$ cat src/rtl/m68k_bus_target.sv
// m68k_bus_target: decodes 68000 bus cycles in a fixed window and forwards each hit to a backend.
// Latency: 2-cycle strobe sync + 1 decode cycle; DTACK no earlier than WAIT_CYCLES after decode.
// Backpressure: be_req held until be_ack; BERR after TIMEOUT_CYCLES cycles of be_req without ack.
//
// Ports:
//   sys_clk, sys_rst_n         clock, synchronous active-low reset
//   A_IN, D_IN, FC_IN, RnW_IN  68k address [23:1], data in, function code, read/not-write
//   nAS_IN, nUDS_IN, nLDS_IN   68k strobes (active low, asynchronous to sys_clk)
//   D_OUT, D_OE                read data and its bus drive enable
//   nDTACK_OE, nBERR_OE        1 = pull the corresponding open-drain line low
//   be_req .. be_wdata         backend request and its command fields
//   be_rdata, be_ack           backend read data and completion pulse
//   busy, berr_count           FSM not idle; saturating count of bus errors
module m68k_bus_target #(
  parameter logic [23:0] BASE_ADDR      = 24'hEF0000,
  parameter logic [23:0] ADDR_MASK      = 24'hFF0000,
  parameter int unsigned WAIT_CYCLES    = 4,
  parameter int unsigned TIMEOUT_CYCLES = 1023
) (
  input  logic        sys_clk,
  input  logic        sys_rst_n,
  input  logic [23:1] A_IN,
  input  logic [15:0] D_IN,
  output logic [15:0] D_OUT,
  output logic        D_OE,
  input  logic [2:0]  FC_IN,
  input  logic        RnW_IN,
  input  logic        nAS_IN,
  input  logic        nUDS_IN,
  input  logic        nLDS_IN,
  output logic        nDTACK_OE,
  output logic        nBERR_OE,
  output logic        be_req,
  output logic        be_we,
  output logic [23:1] be_addr,
  output logic [1:0]  be_be,
  output logic [15:0] be_wdata,
  input  logic [15:0] be_rdata,
  input  logic        be_ack,
  output logic        busy,
  output logic [7:0]  berr_count
);

  typedef enum logic [2:0] {
    S_IDLE,
    S_DECODE,
    S_BACKEND,
    S_HOLD,
    S_TERM,
    S_RELEASE
  } state_e;

  localparam logic [3:0] WAIT_LIM = 4'(WAIT_CYCLES);
  // The timeout counter is 0 in the first be_req cycle, so this value marks the last allowed cycle.
  localparam logic [9:0] TO_LAST  = 10'(TIMEOUT_CYCLES - 1);

  state_e      state_q, state_d;
  logic [1:0]  nas_sync_q, uds_sync_q, lds_sync_q, rnw_sync_q;
  logic        nas_s, uds_s, lds_s, rnw_s;

  logic        be_req_q, be_req_d;
  logic        be_we_q, be_we_d;
  logic [23:1] be_addr_q, be_addr_d;
  logic [1:0]  be_be_q, be_be_d;
  logic [15:0] be_wdata_q, be_wdata_d;
  logic [15:0] d_out_q, d_out_d;
  logic        d_oe_q, d_oe_d;
  logic        dtack_q, dtack_d;
  logic        berr_q, berr_d;
  logic [7:0]  berr_cnt_q, berr_cnt_d;
  logic [3:0]  wait_cnt_q, wait_cnt_d;
  logic [9:0]  to_cnt_q, to_cnt_d;
  logic        abort_q, abort_d;

  logic        hit;
  logic        aborting;

  assign nas_s = nas_sync_q[1];
  assign uds_s = uds_sync_q[1];
  assign lds_s = lds_sync_q[1];
  assign rnw_s = rnw_sync_q[1];

  // Address/FC are sampled raw: by the time the synced strobes are low they have long settled.
  assign hit = ((({A_IN, 1'b0}) & ADDR_MASK) == (BASE_ADDR & ADDR_MASK)) && (FC_IN != 3'b111);

  always_ff @(posedge sys_clk) begin
    if (!sys_rst_n) begin
      nas_sync_q <= 2'b11;
      uds_sync_q <= 2'b11;
      lds_sync_q <= 2'b11;
      rnw_sync_q <= 2'b11;
      state_q    <= S_IDLE;
      be_req_q   <= 1'b0;
      be_we_q    <= 1'b0;
      be_addr_q  <= '0;
      be_be_q    <= '0;
      be_wdata_q <= '0;
      d_out_q    <= '0;
      d_oe_q     <= 1'b0;
      dtack_q    <= 1'b0;
      berr_q     <= 1'b0;
      berr_cnt_q <= '0;
      wait_cnt_q <= '0;
      to_cnt_q   <= '0;
      abort_q    <= 1'b0;
    end else begin
      nas_sync_q <= {nas_sync_q[0], nAS_IN};
      uds_sync_q <= {uds_sync_q[0], nUDS_IN};
      lds_sync_q <= {lds_sync_q[0], nLDS_IN};
      rnw_sync_q <= {rnw_sync_q[0], RnW_IN};
      state_q    <= state_d;
      be_req_q   <= be_req_d;
      be_we_q    <= be_we_d;
      be_addr_q  <= be_addr_d;
      be_be_q    <= be_be_d;
      be_wdata_q <= be_wdata_d;
      d_out_q    <= d_out_d;
      d_oe_q     <= d_oe_d;
      dtack_q    <= dtack_d;
      berr_q     <= berr_d;
      berr_cnt_q <= berr_cnt_d;
      wait_cnt_q <= wait_cnt_d;
      to_cnt_q   <= to_cnt_d;
      abort_q    <= abort_d;
    end
  end

  always_comb begin
    state_d    = state_q;
    be_req_d   = be_req_q;
    be_we_d    = be_we_q;
    be_addr_d  = be_addr_q;
    be_be_d    = be_be_q;
    be_wdata_d = be_wdata_q;
    d_out_d    = d_out_q;
    d_oe_d     = d_oe_q;
    dtack_d    = dtack_q;
    berr_d     = berr_q;
    berr_cnt_d = berr_cnt_q;
    to_cnt_d   = to_cnt_q;
    abort_d    = abort_q;
    aborting   = abort_q | nas_s;
    // Saturating so a long backend stall cannot wrap it back under WAIT_LIM.
    wait_cnt_d = (wait_cnt_q == 4'hF) ? wait_cnt_q : wait_cnt_q + 4'd1;

    unique case (state_q)
      S_IDLE: begin
        if (!nas_s && (!uds_s || !lds_s)) begin
          state_d = S_DECODE;
        end
      end

      S_DECODE: begin
        if (hit) begin
          be_req_d   = 1'b1;
          be_we_d    = ~rnw_s;
          be_addr_d  = A_IN;
          be_be_d    = {~uds_s, ~lds_s};
          be_wdata_d = D_IN;
          wait_cnt_d = 4'd1;
          to_cnt_d   = '0;
          abort_d    = 1'b0;
          state_d    = S_BACKEND;
        end else begin
          state_d = S_RELEASE;
        end
      end

      S_BACKEND: begin
        to_cnt_d = to_cnt_q + 10'd1;
        abort_d  = aborting;
        // Ack is tested first so an ack in the final allowed cycle beats the timeout.
        if (be_ack) begin
          be_req_d = 1'b0;
          if (aborting) begin
            state_d = S_RELEASE;
          end else begin
            if (!be_we_q) begin
              d_out_d = be_rdata;
              d_oe_d  = 1'b1;
            end
            state_d = S_HOLD;
          end
        end else if (to_cnt_q == TO_LAST) begin
          be_req_d = 1'b0;
          if (aborting) begin
            state_d = S_RELEASE;
          end else begin
            berr_d     = 1'b1;
            berr_cnt_d = (berr_cnt_q == 8'hFF) ? berr_cnt_q : berr_cnt_q + 8'd1;
            state_d    = S_TERM;
          end
        end
      end

      S_HOLD: begin
        if (wait_cnt_q >= WAIT_LIM) begin
          dtack_d = 1'b1;
          state_d = S_TERM;
        end
      end

      S_TERM: begin
        // Strobes-high also ends the cycle so a TAS read phase (nAS held low) can terminate.
        if (nas_s || (uds_s && lds_s)) begin
          dtack_d = 1'b0;
          berr_d  = 1'b0;
          d_oe_d  = 1'b0;
          state_d = S_RELEASE;
        end
      end

      S_RELEASE: begin
        // Waiting for strobes high stops the same strobe from retriggering; with nAS still low
        // the next strobe of a read-modify-write is then decoded as a fresh transaction.
        if (uds_s && lds_s) begin
          state_d = S_IDLE;
        end
      end

      default: state_d = S_IDLE;
    endcase
  end

  assign D_OUT      = d_out_q;
  assign D_OE       = d_oe_q;
  assign nDTACK_OE  = dtack_q;
  assign nBERR_OE   = berr_q;
  assign be_req     = be_req_q;
  assign be_we      = be_we_q;
  assign be_addr    = be_addr_q;
  assign be_be      = be_be_q;
  assign be_wdata   = be_wdata_q;
  assign busy       = (state_q != S_IDLE);
  assign berr_count = berr_cnt_q;

endmodule
$ cat config.mk
export PLATFORM = asap7
export DESIGN_NAME = m68k_bus_target
export DESIGN_NICKNAME = d
export VERILOG_FILES = /design/src/rtl/m68k_bus_target.sv
export SDC_FILE = /design/constraint.sdc
export NUM_CORES = 1
export LEC_CHECK = 0
export BUFFER_PORTS_ARGS = -buffer_cell BUFx2_ASAP7_75t_R
export CAP_MARGIN = 15
export CELL_PAD_IN_SITES_DETAIL_PLACEMENT = 1
export CELL_PAD_IN_SITES_GLOBAL_PLACEMENT = 1
export CORE_ASPECT_RATIO = 2
export CORE_MARGIN = 1
export CORE_UTILIZATION = 41
export CORNER = WC
export DETAILED_ROUTE_END_ITERATION = 6
export GPL_TIMING_DRIVEN = 0
export PLACE_DENSITY = 0.79
export SYNTH_ARGS = -nofsm -noshare
export SYNTH_HDL_FRONTEND = slang
export SYNTH_SLANG_ARGS = --single-unit
$ cat constraint.sdc
# times in ps, capacitances in fF
create_clock -name sys_clk -period 550 [get_ports sys_clk]
set_clock_uncertainty 20 [all_clocks]
set_input_delay 27.5 -clock sys_clk [delete_from_list [all_inputs] [get_ports sys_clk]]
set_output_delay 27.5 -clock sys_clk [all_outputs]
set_load 1 [all_outputs]
$ cat asap7_excerpts/config.mk
# Some lines of asap7/config.mk
# A value set with ?= is a default, which the design's own settings replace.
export DONT_USE_CELLS          = *x1p*_ASAP7* *xp*_ASAP7*
export DONT_USE_CELLS          += SDF* ICG*
export IO_PLACER_H             ?= M4
export IO_PLACER_V             ?= M5
export PLACE_DENSITY ?= 0.60
export MIN_ROUTING_LAYER       ?= M2
export MIN_CLK_ROUTING_LAYER   ?= M4
export MAX_ROUTING_LAYER       ?= M7
$ cat asap7_excerpts/tech.lef
# Some lines of asap7/lef/asap7_tech_1x_201209.lef
LAYER M2
  TYPE ROUTING ;
  DIRECTION HORIZONTAL ;
  WIDTH 0.018 ;
  PITCH 0.045 0.036 ;
END M2
LAYER M3
  TYPE ROUTING ;
  DIRECTION VERTICAL ;
  PITCH 0.036 ;
  WIDTH 0.018 ;
END M3
LAYER M4
  TYPE ROUTING ;
  DIRECTION HORIZONTAL ;
  PITCH 0.048 ;
  WIDTH 0.024 ;
END M4
LAYER M5
  TYPE ROUTING ;
  DIRECTION VERTICAL ;
  PITCH 0.048 ;
  WIDTH 0.024 ;
END M5
LAYER M6
  TYPE ROUTING ;
  DIRECTION HORIZONTAL ;
  PITCH 0.064 ;
  WIDTH 0.032 ;
END M6
LAYER M7
  TYPE ROUTING ;
  DIRECTION VERTICAL ;
  PITCH 0.064 ;
  WIDTH 0.032 ;
  TYPE ROUTING ;
  DIRECTION VERTICAL ;
END M7
# Some lines of asap7/lef/asap7sc7p5t_28_R_1x_220121a.lef
SITE asap7sc7p5t
  CLASS CORE ;
  SIZE 0.054 BY 0.270 ;
END asap7sc7p5t
$ cat asap7_excerpts/setRC.tcl
# Some lines of asap7/setRC.tcl
# Resistance in kohm and capacitance in fF, per um of wire. Final timing uses extracted values instead.
set_layer_rc -layer M2 -resistance 4.62311E-02 -capacitance 1.84542E-01
set_layer_rc -layer M3 -resistance 3.63251E-02 -capacitance 1.53955E-01
set_layer_rc -layer M4 -resistance 2.03083E-02 -capacitance 1.89434E-01
set_layer_rc -layer M5 -resistance 1.93005E-02 -capacitance 1.71593E-01
set_layer_rc -layer M6 -resistance 1.18619E-02 -capacitance 1.76146E-01
set_layer_rc -layer M7 -resistance 1.25311E-02 -capacitance 1.47030E-01
set_wire_rc -signal -resistance 3.23151E-02 -capacitance 1.73323E-01
set_wire_rc -clock -resistance 5.13971E-02 -capacitance 1.44549E-01
$ cat asap7_excerpts/cells.lib
/* Excerpt of the cell library that the flow read, with its values unchanged. It holds, for a
   selection of cell families, the type with the most instances after synthesis (run 1). It also
   covers part of the worst setup path after layout (run 1). Some of that path's arcs have their
   delay table, with only the index points near the path's slews and loads. Units and nominal
   conditions, the same in each file, are given once. Everything else is left out. */
/* asap7/lib/NLDM/asap7sc7p5t_AO_RVT_SS_nldm_211120.lib.gz */
library (asap7sc7p5t_AO_RVT_SS_nldm_211120) {
  delay_model : table_lookup;
  capacitive_load_unit (1,ff);
  leakage_power_unit : "1pW";
  time_unit : "1ps";
  voltage_unit : "1V";
  nom_temperature : 100;
  nom_voltage : 0.63;
  operating_conditions (PVT_0P63V_100C) {
    process : 1;
    temperature : 100;
    voltage : 0.63;
  }
  cell (AO21x1_ASAP7_75t_R) {
    area : 0.08748;
    leakage_power () {
      value : 1595.57;
    }
    pin (Y) {
      direction : output;
      function : "(A1 * A2) + (B)";
    }
    pin (A1) {
      direction : input;
      capacitance : 0.514506;
    }
    pin (A2) {
      direction : input;
      capacitance : 0.528252;
    }
    pin (B) {
      direction : input;
      capacitance : 0.529141;
    }
  }
}
/* asap7/lib/NLDM/asap7sc7p5t_INVBUF_RVT_SS_nldm_220122.lib.gz */
library (asap7sc7p5t_INVBUF_RVT_SS_nldm_211120) {
  lu_table_template (delay_template_7x7_x1) {
    variable_1 : input_net_transition;
    variable_2 : total_output_net_capacitance;
  }
  cell (BUFx2_ASAP7_75t_R) {
    area : 0.0729;
    leakage_power () {
      value : 1885.9;
    }
    pin (Y) {
      direction : output;
      function : "A";
    }
    pin (A) {
      direction : input;
      capacitance : 0.5065;
    }
  }
  cell (BUFx3_ASAP7_75t_R) {
    area : 0.08748;
    pin (Y) {
      direction : output;
      function : "A";
      timing () {
        related_pin : "A";
        timing_sense : positive_unate;
        timing_type : combinational;
        cell_fall (delay_template_7x7_x1) {
          index_1 ("20, 40");
          index_2 ("2.88, 5.76, 11.52, 23.04");
          values ( \
            "33.4763, 39.1304, 49.1311, 68.0859", \
            "40.4033, 46.0787, 56.0753, 74.8951" \
          );
        }
      }
    }
    pin (A) {
      direction : input;
      capacitance : 0.587707;
    }
  }
  cell (BUFx6f_ASAP7_75t_R) {
    area : 0.1458;
    pin (Y) {
      direction : output;
      function : "A";
      timing () {
        related_pin : "A";
        timing_sense : positive_unate;
        timing_type : combinational;
        cell_fall (delay_template_7x7_x1) {
          index_1 ("20, 40");
          index_2 ("2.88, 5.76");
          values ( \
            "28.8082, 32.1925", \
            "35.6888, 39.0962" \
          );
        }
      }
    }
    pin (A) {
      direction : input;
      capacitance : 1.11924;
    }
  }
  cell (INVx1_ASAP7_75t_R) {
    area : 0.04374;
    leakage_power () {
      value : 707.158;
    }
    pin (Y) {
      direction : output;
      function : "!A";
    }
    pin (A) {
      direction : input;
      capacitance : 0.578766;
    }
  }
}
/* asap7/lib/NLDM/asap7sc7p5t_OA_RVT_SS_nldm_211120.lib.gz */
library (asap7sc7p5t_OA_RVT_SS_nldm_211120) {
  lu_table_template (delay_template_7x7_x1) {
    variable_1 : input_net_transition;
    variable_2 : total_output_net_capacitance;
  }
  cell (OAI21x1_ASAP7_75t_R) {
    area : 0.11664;
    pin (Y) {
      direction : output;
      function : "(!A1 * !A2) + (!B)";
      timing () {
        related_pin : "A2";
        timing_sense : negative_unate;
        timing_type : combinational;
        cell_rise (delay_template_7x7_x1) {
          index_1 ("10, 20, 40");
          index_2 ("0.72, 1.44");
          values ( \
            "16.3733, 20.9956", \
            "18.913, 23.5581", \
            "23.016, 28.2691" \
          );
        }
      }
    }
    pin (A1) {
      direction : input;
      capacitance : 1.02824;
    }
    pin (A2) {
      direction : input;
      capacitance : 0.874367;
    }
    pin (B) {
      direction : input;
      capacitance : 1.16756;
    }
  }
}
/* asap7/lib/NLDM/asap7sc7p5t_SEQ_RVT_SS_nldm_220123.lib */
library (asap7sc7p5t_SEQ_RVT_SS_nldm_220123) {
  lu_table_template (delay_template_7x7) {
    variable_1 : input_net_transition;
    variable_2 : total_output_net_capacitance;
  }
  cell (DFFHQNx1_ASAP7_75t_R) {
    area : 0.2916;
    leakage_power () {
      value : 3148.24;
    }
    pin (QN) {
      direction : output;
      function : "IQN";
      timing () {
        related_pin : "CLK";
        timing_sense : non_unate;
        timing_type : rising_edge;
        cell_fall (delay_template_7x7) {
          index_1 ("20, 40, 80");
          index_2 ("0.72, 1.44");
          values ( \
            "74.375, 82.6789", \
            "81.2066, 89.5065", \
            "91.8459, 100.137" \
          );
        }
      }
    }
    pin (CLK) {
      direction : input;
      capacitance : 0.446638;
    }
    pin (D) {
      direction : input;
      capacitance : 0.524726;
    }
    ff (IQN,IQNN) {
      clocked_on : "CLK";
      next_state : "!D";
    }
  }
}
/* asap7/lib/NLDM/asap7sc7p5t_SIMPLE_RVT_SS_nldm_211120.lib.gz */
library (asap7sc7p5t_SIMPLE_RVT_SS_nldm_211120) {
  lu_table_template (delay_template_7x7_x1) {
    variable_1 : input_net_transition;
    variable_2 : total_output_net_capacitance;
  }
  cell (OR4x1_ASAP7_75t_R) {
    area : 0.10206;
    pin (Y) {
      direction : output;
      function : "(A) + (B) + (C) + (D)";
      timing () {
        related_pin : "A";
        timing_sense : positive_unate;
        timing_type : combinational;
        cell_fall (delay_template_7x7_x1) {
          index_1 ("10, 20");
          index_2 ("0.72, 1.44, 2.88");
          values ( \
            "50.6596, 56.9817, 67.0799", \
            "52.3696, 58.6737, 68.78" \
          );
        }
      }
      timing () {
        related_pin : "C";
        timing_sense : positive_unate;
        timing_type : combinational;
        cell_fall (delay_template_7x7_x1) {
          index_1 ("20, 40");
          index_2 ("0.72, 1.44, 2.88");
          values ( \
            "58.7006, 65.0076, 75.1061", \
            "62.1578, 68.4598, 78.5703" \
          );
        }
      }
    }
    pin (A) {
      direction : input;
      capacitance : 0.553988;
    }
    pin (B) {
      direction : input;
      capacitance : 0.50988;
    }
    pin (C) {
      direction : input;
      capacitance : 0.505853;
    }
    pin (D) {
      direction : input;
      capacitance : 0.524946;
    }
  }
  cell (OR5x1_ASAP7_75t_R) {
    area : 0.11664;
    pin (Y) {
      direction : output;
      function : "(A) + (B) + (C) + (D) + (E)";
      timing () {
        related_pin : "C";
        timing_sense : positive_unate;
        timing_type : combinational;
        cell_fall (delay_template_7x7_x1) {
          index_1 ("20, 40");
          index_2 ("0.72, 1.44");
          values ( \
            "70.1291, 77.1945", \
            "73.5133, 80.5999" \
          );
        }
      }
    }
    pin (A) {
      direction : input;
      capacitance : 0.483058;
    }
    pin (B) {
      direction : input;
      capacitance : 0.434739;
    }
    pin (C) {
      direction : input;
      capacitance : 0.433194;
    }
    pin (D) {
      direction : input;
      capacitance : 0.434474;
    }
    pin (E) {
      direction : input;
      capacitance : 0.47167;
    }
  }
}
======== Word-level counts from Yosys, hierarchy flattened ========
Cells that the tools add are included.
operators by class
  mux-type cells .......................... 32
  bitwise operators ....................... 8
  order comparisons ....................... 1
  add/subtract/negate cells ............... 3
  equal/unequal tests ..................... 21
  reductions and logical operators ........ 22
operators with widths
  cell                                                                                 number
  3-bit 2-to-1 mux                                                                     8
  2-bit != test, second input constant                                                 10
  10-bit case mux with 2 select lines                                                  1
  5-bit AND reduction                                                                  4
  3-bit case mux with 6 select lines                                                   1
  8-bit equality test, second input constant                                           2
  1-bit 2-to-1 mux                                                                     13
  4-bit 2-to-1 mux                                                                     3
  10-bit by 1-bit adder with 10-bit output, second input constant                      1
  10-bit equality test, second input constant                                          1
  10-bit 2-to-1 mux                                                                    1
  1-bit case mux with 2 select lines                                                   5
  8-bit by 1-bit adder with 8-bit output, second input constant                        1
  1-bit inverter                                                                       7
  3-bit by 2-bit equality test with 1-bit output, second input constant                2
  3-bit equality test, second input constant                                           2
  3-bit != test, second input constant                                                 2
  3-bit AND reduction                                                                  2
  2-bit nonzero test                                                                   3
  4-bit by 1-bit adder with 4-bit output, second input constant                        1
  4-bit equality test, second input constant                                           1
  4-bit by 3-bit greater-or-equal comparator with 1-bit output, second input constant  1
  2-bit AND reduction                                                                  2
  4-bit AND reduction                                                                  1
  other kinds (7)                                                                      12
storage, ports and cells
  register bits after elaboration ......... 96
  output and inout port bits .............. 71
  word-level logic and storage cells ...... 105

======== Longest topological paths before layout ========
Gate-level depths: netlist (run 1).
  word-level depth ........................ 5
  gate-level depth with buffers ........... 8
  depth with buffers taken out ............ 5

======== Least setup slack after synthesis (run 1) ========
No wires, ideal clock.
  path kind ............................... flip-flop to flip-flop
  start ................................... reg to_cnt_q[4]
  end ..................................... reg berr_cnt_q[1] (netlist: berr_count[1])
  path buffers ............................ 3
  period minus slack after synthesis ...... 472.6 ps
  required time ........................... 502.7 ps
  data arrival time ....................... 425.3 ps
  stages on the path, launching flop included .. 9
  setup slack ............................. 77.4 ps
  cell sequence ........................... DFFHQNx1 > BUFx6f > OR4x1 > OR5x1 > OR4x1 > BUFx3 > OAI21x1 > OA211x2 > BUFx3
on the way
  cells in the longest elaborated chain, start to end .. 2
ends and longest elaborated chain
  what                           line  RTL
  start, declared                72    logic [9:0] to_cnt_q, to_cnt_d;
  start signal, assigned         123   to_cnt_q <= to_cnt_d;
  10-bit equality test           184   end else if (to_cnt_q == TO_LAST) begin
  5-bit AND reduction (no line)  -
  end signal, assigned           121   berr_cnt_q <= berr_cnt_d;
  end, declared                  70    logic [7:0] berr_cnt_q, berr_cnt_d;
Every way passes these cells.
A chain may end at the register's enable or synchronous reset.

======== Worst setup path after layout (run 1) ========
Same ends and word-level chain as after synthesis.

======== The excerpt's cells in the synthesized netlist (run 1) ========
instances and area
  library cell                   number  total area (um^2)
  DFFHQNx1                       96      27.994
  INVx1                          86      3.762
  BUFx2                          81      5.905
  AO21x1                         58      5.074
  OAI21x1                        11      1.283
  OR4x1                          8       0.816
  BUFx3                          7       0.612
  OR5x1                          4       0.467
  BUFx6f                         2       0.292
  types not in the excerpt (23)  177     18.983
  all cells                      530     65.187

======== Worst setup path after layout (run 1), arc by arc ========
Loads are pin plus wire capacitance. Wire resistance can move a delay away from a plain table lookup.
launch
  path kind ............................... flip-flop to flip-flop
  launch clock arrival .................... 96.4 ps
arcs
  library cell  timing arc  edge in and out  wire delay to the input (ps)  input slew (ps)  fanout  output load (fF)  arc delay (ps)  arrival at the output (ps)
  DFFHQNx1      CLK -> QN   rise -> fall     0.0                           41.6             1       1.18              86.9            183.2
  BUFx6f        A -> Y      fall -> fall     0.1                           36.3             7       5.46              37.3            220.6
  OR4x1         A -> Y      fall -> fall     0.4                           17.2             3       2.17              63.1            284.1
  OR5x1         C -> Y      fall -> fall     0.4                           38.6             2       1.23              78.3            362.8
  OR4x1         C -> Y      fall -> fall     0.1                           32.2             1       0.73              60.9            423.8
  BUFx3         A -> Y      fall -> fall     0.1                           23.2             10      8.87              45.3            469.1
  OAI21x1       A2 -> Y     fall -> rise     0.8                           38.4             1       0.88              23.8            493.8
  OA211x2       B -> Y      rise -> rise     0.1                           36.4             1       1.01              45.2            539.1
  BUFx3         A -> Y      rise -> rise     0.1                           19.6             1       0.75              25.2            564.4
at the end point
  data arrival time ....................... 564.5 ps
  required time ........................... 608.4 ps
  setup slack ............................. 44.0 ps

==> summary.txt, run 1 <==
Place
  • Dpl hpwl: 1290 um
  • PortBufs: 134
  • Final GP Congestion: 0.531
  • DP Cell Count: 794

Synth
  • Sequential element share of the synthesized area: 42.9%
  • Commonest cells post-synth: 96 x DFFHQNx1, 86 x INVx1, 81 x BUFx2
  • Syn Inst Count: 530
  • Syn Area/Cell: 0.123 um2
  • Synth Cell Area: 65.2 um2
  • #FFs+latches synth: 96
  • Async S/R FF share, synth: 0%
  • Top cell type by total area after synthesis: DFFHQNx1
  • Most frequent cell after synthesis: DFFHQNx1
  • Top_reg_cell synth: DFFHQNx1
  • Share of the synthesized area in the top cell type: 42.9%
  • Synth area leaders: DFFHQNx1 43%, OA211x2 10%, BUFx2 9.1%, AO21x1 7.8%, INVx1 5.8%
  • YS warnings: 1
  • Unique cell type count in the Yosys netlist: 32
  • Syn nets: 595

Worst setup path
  • Crit. End Element: flop
  • Cells on worst reg2reg path: 8
  • WP data required: 608 ps
  • Worst Path Arrival: 564 ps
  • Reg-to-reg setup timing slack: 44 ps
  • CP max FO: 10
  • WS Path Type: flop to flop
  • Setup crit start kind: flop
  • FF-to-FF Start: to_cnt_q[4]
  • Worst R2R End: berr_count[1]

GRT
  • Largest net degree at the start of global routing: 16
  • Gr ovfl total: 0
  • All-layer global routing usage: 9.64%
  • First-pass GRT wire length: 2650 um
  • Number of global-route vias before repair: 5551

Job
  • Max-Cap Viols: 0

Timing
  • Max-Slew Margin vs Limit: 61.9%
  • Max Fclk: 1980 MHz
  • Setup violations, final: 0
  • Slew Viols, Final: 0
  • Final worst-path cycle share: 92.0%
  • Minimum clock period: 506 ps
  • Final hold vios: 0
  • Worst Tran Pin Value: 122 ps
  • TNS Setup: 0 ps
  • RSZ-0062 raised after global routing: no

Drt
  • M2 wire length: 537 um
  • DR WL/cell: 1.92 um
  • M3 routed WL: 953 um
  • M4 wire len: 73 um
  • Total wire length: 1670 um
  • ANT nets after route: 0
  • Via density: 6.06
  • Via count: 5288
  • DRC errors left: 0
  • 1st-iter DRT viols: 102
  • DR pass1 iterations: 2

Min path
  • Hold EP: be_wdata[7]
  • HP Class: primary input to flop
  • Worst min-delay path startpoint: sys_rst_n
  • Hold Path Depth: 3

Layout
  • Non-filler instance count after layout: 872
  • Ant. Diodes: 0
  • Area grow syn2layout: 30.8%
  • Share of cells above drive strength 1: 53.9%
  • Final layout net count: 802

Floorplan
  • Core area: 155 um2
  • DIE AREA: 216 um2
  • Die height: 19.8 um
  • Ports: 136
  • Initial Utilization: 41.9%
  • Number of core rows: 65
  • Die width: 10.9 um

Power
  • Tot Pwr: 0.375 mW
  • Power Density: 4400 mW/mm2
  • Leakage: 1250 nW
  • Largest vdd supply drop: 1.33 mV

CTS
  • CTS clk-pin slew, worst paths: 43 ps
  • Post_cts resized: 0
  • Clock Path Buffers: 2
  • Clock insertion delay at the later pin of the skew report: 97 ps
  • TritonCTS Buffers: 9
  • CTS H-tree lvls: 3
  • Root Buffer: BUFx4
  • CTS tree: built
  • Sink Count: 96

Status
  • Status: complete, no violations
[metal layers]
| layer | vias up | global-route usage (%) | share of wire [%] |
|---|---|---|---|
| M1 | 2138 | - | - |
| M2 | 2815 | 16.3 | 32 |
| M3 | 229 | 23.6 | 57 |
| M4 | 106 | 2.04 | 4.4 |
| M5 | 0 | 4.16 | 6.3 |
| M6 | 0 | 0 | 0 |
| M7 | - | 0 | 0 |
[worst max-delay path by stage]
stage,start,endpoint,slack (ps)
detailed placement,to_cnt_q[4],berr_count[1],53
CTS,to_cnt_q[4],berr_count[1],43
finish,to_cnt_q[4],berr_count[1],44
global placement,state_q[2],be_we,59
floorplan,to_cnt_q[4],berr_count[1],77
global route,to_cnt_q[4],berr_count[1],28
[cells in the final DEF, fill, tap and decap left out, drive strengths merged, types with 7 or more instances in the layout]
cell    count
OA21       16
AO21       58
AND2        9
INV        89
DFFHQN     96
BUF       299
OA211      57
AND4        7
OR3        14
AOI21       8
NAND2      16
OR2        12
NOR2        8
AND3       12
OAI21      11
OR4        10
[cell families (layout without fill, tap and decap cells)]
logic type | after synthesis | count (layout) | share of synthesized area (%)
flip-flops | 96 | 96 | 42.9
buffers and inverters | 176 | 388 | 16.2
AND/OR/NAND/NOR | 97 | 97 | 14.3
AO/OA/AOI/OAI | 160 | 160 | 26.3
XOR/XNOR | 1 | 1 | 0.268
[report_power, final]
| part | internal (mW) | switching, mW |
|---|---|---|
| Combinational | 0.0442 | 0.0478 |
| Clock | 0.0502 | 0.0542 |
| Sequential | 0.172 | 0.00538 |
[through the flow]
| step | hold slack, ps | util, % | worst slack, ps | area [um2] |
|---|---|---|---|---|
| 2_1_floorplan | 23.9 | - | 77.4 | 65.2 |
| 3_3_place_gp | 48.2 | 50.7 | 59.5 | 78.7 |
| 3_5_place_dp | 48.7 | 50.7 | 53.0 | 78.7 |
| 4_1_cts | 3.06 | 54.9 | 42.7 | 85.3 |
| 5_1_grt | 0.413 | 54.9 | 28.5 | 85.3 |
| 6_report | 8.31 | 54.9 | 44.0 | 85.3 |
[final cells by class]
| class | instances | area [um2] |
|---|---|---|
| clock buffer | 13 | 1.79 |
| timing repair buffer | 196 | 14.3 |
| tap | 130 | 3.79 |
| fill | 1226 | 70.1 |
| multi-input combinational | 258 | 26.6 |
| clock inverter | 3 | 0.219 |
| sequential | 96 | 28.0 |
| inverter | 86 | 3.76 |
| buffer | 90 | 6.81 |
[flip-flops by register name, summed over array words and instances (netlist names)]
signal / flops
be_addr: 23
D_OUT: 16
be_wdata: 16
to_cnt_q: 10
berr_count: 8
wait_cnt_q: 4
state_q: 3
be_be: 2
lds_sync_q: 2
nas_sync_q: 2
rnw_sync_q: 2
uds_sync_q: 2
D_OE: 1
abort_q: 1
be_req: 1
be_we: 1
nBERR_OE: 1
nDTACK_OE: 1
[worst max-delay path, cell delays in order, from the launching register on]
cell	delay, ps
DFFHQNx1	87
BUFx6f	37
OR4x1	63
OR5x1	78
OR4x1	61
BUFx3	45
OAI21x1	24
OA211x2	45
BUFx3	25
[what timing repair did]
action                    4_1_cts  5_1_grt
setup buffers                   0        0
hold endpoints to repair       59        0
hold buffers                   62        0
No activity file was read; power rests on OpenSTA's default activity.
==> run 2, diff against run 1 <==
Settings changed: CORE_UTILIZATION 41 to 40, PLACE_DENSITY 0.79 to 0.78.
==> run 2 against run 1 <==
  * Die area rose by 2.1%
  * Via count rose by 0.40%
  * First-iteration DRC count shrank 2.0%
  * Hold slack worse by 0.28 ps
  * Global-route usage fell by 0.38 points
  * Clock power increased by 28%
  * Register-to-register slack improved by 5 ps
  * Combinational power is 0.4% lower
  * Sequential share of layout area shrank 0.38 points
  * Critical endpoint is now be_addr[14]
==> summary.txt, run 2 (synthesis gave the netlist of run 1 again) <==
Status
  • Status: complete, no violations

Power
  • P_sw: 0.109 mW
  • Sw Ratio: 27.1%
  • Power Density: 4670 mW/mm2
  • Clock group share of total power: 32.9%
  • Largest vdd supply drop: 1.69 mV
  • Cell-internal power: 0.292 mW
  • Leakage: 1270 nW
  • Comb power frac: 23.0%
  • Sequential power share: 44.1%
  • Tot Pwr: 0.403 mW

Drt
  • DR WL/cell: 1.90 um
  • Via density: 6.07
  • DR pass1 iterations: 4
  • Total wire length: 1660 um
  • Via count: 5309
  • DRC errors left: 0
  • 1st-iter DRT viols: 100
  • ANT nets after route: 0

Worst setup path
  • CP max FO: 10
  • WS Path Type: flop to flop
  • Crit. End Element: flop
  • Worst Path Buf+Inv: 5
  • Critical-path top delay cell: DFFHQNx1
  • Max stage delay on crit path: 89 ps
  • Worst Path Arrival: 559 ps
  • Family with the most delay on the worst path: buffers and inverters
  • WP data required: 608 ps
  • Setup crit start kind: flop
  • Top cell by count, worst path: BUFx2
  • Crit-path cells: BUFx2 > AND3x1 > BUFx2 > NAND3x1 > BUFx2 > BUFx2 > OA211x2 > BUFx2

Timing
  • Setup violations, final: 0
  • Final hold vios: 0
  • TNS Setup: 0 ps
  • Slew Viols, Final: 0
  • Max-Slew Margin vs Limit: 59.9%
  • Minimum clock period: 501 ps
  • Max Fclk: 2000 MHz
  • Worst hold slack: 8.03 ps
  • Final worst-path cycle share: 91.1%
  • RSZ-0062 raised after global routing: no
  • Worst Tran Pin Value: 128 ps

Floorplan
  • DIE AREA: 221 um2
  • Ports: 136
  • Die height: 20.1 um
  • Die width: 11.0 um
  • Number of core rows: 66
  • Initial Utilization: 40.8%
  • Core area: 160 um2

Job
  • Max-Cap Viols: 0

GRT
  • Largest net degree at the start of global routing: 17
  • Number of global-route vias before repair: 5602
  • Gr ovfl total: 0
  • First-pass GRT wire length: 2630 um
  • All-layer global routing usage: 9.26%

Place
  • PortBufs: 134
  • Dpl hpwl: 1290 um
  • Final GP Congestion: 0.536
  • Dpl cell area: 78.8 um2

CTS
  • CTS tree: built
  • Clock Path Buffers: 2
  • Post-CTS setup buffer count: 0
  • Clock insertion delay at the later pin of the skew report: 97 ps
  • CTS H-tree lvls: 3
  • Sink Count: 96
  • Root Buffer: BUFx4
  • CTS clk-pin slew, worst paths: 44 ps
  • Post_cts resized: 0
  • TritonCTS Buffers: 9

Layout
  • Final layout net count: 802
  • Area grow syn2layout: 32.3%
  • Filler cell count: 1227
  • Multi-input logic area: 26.6 um2
  • Fin util: 54.0%
  • Register area: 28.0 um2
  • Finished Cell Area: 86.3 um2
  • Most frequent cells in the layout: 277 x BUFx2, 96 x DFFHQNx1, 86 x INVx1
  • Share of cells above drive strength 1: 53.9%
  • Commonest non-fill, non-tap cell in the layout: BUFx2
  • Ant. Diodes: 0
  • Max FFs per register: 23

Min path
  • HP Class: primary input to flop
-- run 2: cell count changes in the layout (fill, tap and decap cells not counted) --
cell	before	now
BUFx24	1	3
BUFx4f	2	1
CKINVDCx5p33	0	1
INVx3	3	1
-- run 2: area by class of cell --
type | count | share of cell area, %
clock inverters | 2 | 0.456
well taps | 132 | 4.46
multi-input cells | 258 | 30.9
inverters | 86 | 4.36
plain buffers | 90 | 7.89
repair buffers | 196 | 16.6
flip-flops and latches | 96 | 32.4
clock buffers | 14 | 2.96
-- run 2: worst register-to-register path: stages (launching register included) --
cell	delay [ps]
DFFHQNx1	89
BUFx2	55
AND3x1	36
BUFx2	47
NAND3x1	42
BUFx2	58
BUFx2	60
OA211x2	49
BUFx2	26
-- run 2: power groups by stage --
stage | clock [mW] | sequential [mW] | combinational (mW)
after floorplan | 0 | 0.184 | 0.0666
after global placement | 0 | 0.185 | 0.0853
after detailed placement | 0 | 0.185 | 0.0863
after CTS | 0.135 | 0.178 | 0.0927
after global routing | 0.139 | 0.178 | 0.0976
final | 0.133 | 0.178 | 0.0926
-- run 2: metal layers --
layer  vias to the layer above  routed length [um]  global-route usage (%)
M1                        2138                   -                       -
M2                        2830                 522                    15.7
M3                         231                 950                    22.5
M4                         110                  74                    1.65
M5                           0                 110                    4.38
M6                           0                   0                       0
M7                           -                   0                       0
-- run 2: per-stage QoR --
step | worst slack, ps | std cells
floorplan | 77.4 | 530
global placement | 59.2 | 796
detailed placement | 54.8 | 796
CTS | 44.4 | 874
global route | 22.4 | 874
finish | 49.2 | 874
-- run 2: worst paths after layout --
kind	start	endpoint	slack [ps]	cells after the start
setup reg to reg	state_q[2]	be_addr[14]	49	8
hold / removal	A_IN[11]	be_addr[11]	8	4
hold reg to reg	rnw_sync_q[0]	rnw_sync_q[1]	46	1
setup / recovery	state_q[2]	be_addr[14]	49	8
-- run 2: what timing repair did --
action	4_1_cts	5_1_grt
hold buffers	62	0
hold endpoints to repair	59	0
endpoints found under the setup margin	0	0
==> run 3, diff against run 2 <==
Settings changed: ABC_AREA set to 1, PLACE_DENSITY 0.78 to 0.76, REMOVE_ABC_BUFFERS set to 1.
==> run 3 against run 2 <==
  * Sequential power down 6%
  * Combinational power is 50% lower
  * Clock-buffer cell count fell by 4
  * Clock power shrank 23%
  * Fmax decreased by 2.9%
  * Sequential cell count unchanged
  * Synthesized cell count is 2.6% lower
  * Global-route usage grew 0.47 points
  * Final cell count increased by 9.3%
  * Area after synthesis is 5.8% higher
  * Non-clock buffer count increased by 25
  * Setup slack got worse by 15 ps
  * Largest power group unchanged
==> summary.txt, run 3 <==
Power
  • Tot Pwr: 0.318 mW
  • Leakage: 1310 nW
  • Largest vdd supply drop: 1.36 mV
  • Power Density: 3290 mW/mm2

Layout
  • Max FFs per register: 23
  • Filler cell count: 1285
  • Multi-input logic area: 33.9 um2
  • Final layout net count: 879
  • Most frequent cells in the layout: 297 x BUFx2, 95 x INVx1, 94 x DFFHQNx1
  • Share of cells above drive strength 1: 46.0%
  • Register area: 28.0 um2
  • Finished Cell Area: 96.7 um2
  • Area grow syn2layout: 40.1%
  • Ant. Diodes: 0
  • Commonest non-fill, non-tap cell in the layout: BUFx2

Timing
  • Max-Slew Margin vs Limit: 51.6%
  • Max Fclk: 1940 MHz
  • Slew Viols, Final: 0
  • TNS Setup: 0 ps
  • Final hold vios: 0
  • Worst Tran Pin Value: 155 ps
  • Minimum clock period: 516 ps
  • Setup violations, final: 0
  • Setup ws final: 34.4 ps
  • RSZ-0062 raised after global routing: no
  • Worst hold slack: 8.26 ps
  • Final worst-path cycle share: 93.7%

Synth
  • YS warnings: 1
  • Commonest cells post-synth: 96 x DFFHQNx1, 96 x INVx1, 63 x NOR2x1
  • Sequential element share of the synthesized area: 40.6%
  • #FFs+latches synth: 96
  • Async S/R FF share, synth: 0%
  • Top cell type by total area after synthesis: DFFHQNx1
  • Unique cell type count in the Yosys netlist: 27
  • Synth Cell Area: 69.0 um2
  • Synth area leaders: DFFHQNx1 41%, AOI211x1 9.1%, NOR2x1 8.0%, AOI21x1 7.1%, INVx1 6.1%
  • Simple-Gate Fraction of Synth Area: 21.7%
  • Synthesized-area fraction occupied by adder cells: 0%
  • XOR/XNOR share of the synthesized area: 1.63%
  • Share of the synthesized area in the top cell type: 40.6%
  • Syn Area/Cell: 0.134 um2
  • Syn Inst Count: 516
  • Main combinational cell family by area after synthesis: compound AO/OA/AOI/OAI gates
  • Top_reg_cell synth: DFFHQNx1
  • Compound-cell area share of the yosys netlist: 25.6%

Min path
  • Hold EP: state_q[0]
  • Hold Path Depth: 6
  • Worst min-delay path startpoint: FC_IN[1]
  • HP Class: primary input to flop

Floorplan
  • Die width: 11.3 um
  • Die height: 20.6 um
  • Ports: 136
  • Number of core rows: 68
  • Initial Utilization: 40.7%
  • DIE AREA: 232 um2
  • Core area: 170 um2

Drt
  • DR WL/cell: 1.89 um
  • M2 wire length: 532 um
  • Total wire length: 1800 um
  • M4 wire len: 87 um
  • Via count: 5393
  • Via density: 5.65
  • ANT nets after route: 0
  • M3 routed WL: 1060 um
  • 1st-iter DRT viols: 75
  • DR pass1 iterations: 3
  • DRC errors left: 0

Worst setup path
  • Worst R2R End: be_addr[15]
  • Reg-to-reg setup timing slack: 34 ps
  • CP max FO: 10
  • FF-to-FF Start: state_q[0]
  • WP data required: 606 ps
  • CP Launch Point: state_q[0]
  • Setup crit start kind: flop
  • Cells on worst reg2reg path: 10
  • Worst Path Arrival: 571 ps
  • Crit. End Element: flop
  • WS Path Type: flop to flop

CTS
  • Clock insertion delay at the later pin of the skew report: 99 ps
  • CTS tree: built
  • TritonCTS Buffers: 9
  • CTS H-tree lvls: 3
  • CTS clk-pin slew, worst paths: 45 ps
  • Root Buffer: BUFx4
  • Sink Count: 96
  • Clock Path Buffers: 2

Job
  • Max-Cap Viols: 0

GRT
  • Largest net degree at the start of global routing: 37
  • First-pass GRT wire length: 2830 um
  • Number of global-route vias before repair: 5838
  • Gr ovfl total: 0
  • All-layer global routing usage: 9.73%

Place
  • Worst slack, placed: -27.8 ps
  • Dpl cell area: 82.3 um2
  • Final GP Congestion: 0.533
  • Dpl hpwl: 1180 um
  • PortBufs: 135

Status
  • Status: complete, no violations
-- run 3: repair_timing --
action,CTS,global route
pin swaps,1,1
hold endpoints to repair,54,14
cloned,1,0
hold buffers,154,4
setup endpoints to repair,16,28
setup buffers,0,4
gates resized for setup,2,1
-- run 3: how the worst max path moves through the flow --
| stage | endpoint | slack [ps] | depth (start not counted) |
|---|---|---|---|
| 3_3_place_gp | state_q[1] | -545 | 7 |
| 3_5_place_dp | D_OUT[0] | -28 | 7 |
| 2_1_floorplan | state_q[1] | -386 | 7 |
| 5_1_grt | be_addr[15] | 11 | 10 |
| 6_report | be_addr[15] | 34 | 10 |
| 4_1_cts | D_OUT[0] | 5 | 6 |
-- run 3: power by group --
part           leakage [nW]  total [mW]  internal, mW  switching (mW)
Clock                  35.0       0.103        0.0431          0.0601
Combinational          1030      0.0459        0.0234          0.0215
Sequential              249       0.168         0.165         0.00346
Total                  1310       0.318         0.231          0.0851
-- run 3: cell type report --
class                      instances  area share, %
clock inverter                     6          0.618
timing repair buffer             311           25.0
tap                              136           4.10
inverter                         101           4.78
multi-input combinational        295           35.1
clock buffer                      10           1.40
sequential                        96           29.0
-- run 3: cells by family after synthesis --
family,Yosys count
AOI/OAI and AO/OA,138
DFF,96
and+or+nand+nor,149
buffers and inverters,126
xor gates and xnor gates,7
-- run 3: through the flow --
step           cells  util [%]
2_1_floorplan    491         -
3_3_place_gp     762      47.3
3_5_place_dp     774      48.5
4_1_cts          945      56.4
5_1_grt          955      57.0
6_report         955      57.0
-- run 3: routing by layer --
layer	part of all wire (%)	track usage [%]	vias to the layer above
M7	0	0	-
M4	4.8	2.71	125
M3	59	23.5	207
M6	0	0	0
M1	-	-	2223
M2	30	15.6	2836
M5	6.9	4.59	2
-- run 3: worst max-delay path, cell delays in order, from the launching register on --
cell,delay [ps]
DFFHQNx2,129
INVx3,35
NAND2x2,31
NOR2x2,31
NAND2x1,45
BUFx6f,45
BUFx6f,38
BUFx6f,38
NOR2x1,21
BUFx2,33
AOI211x1,22
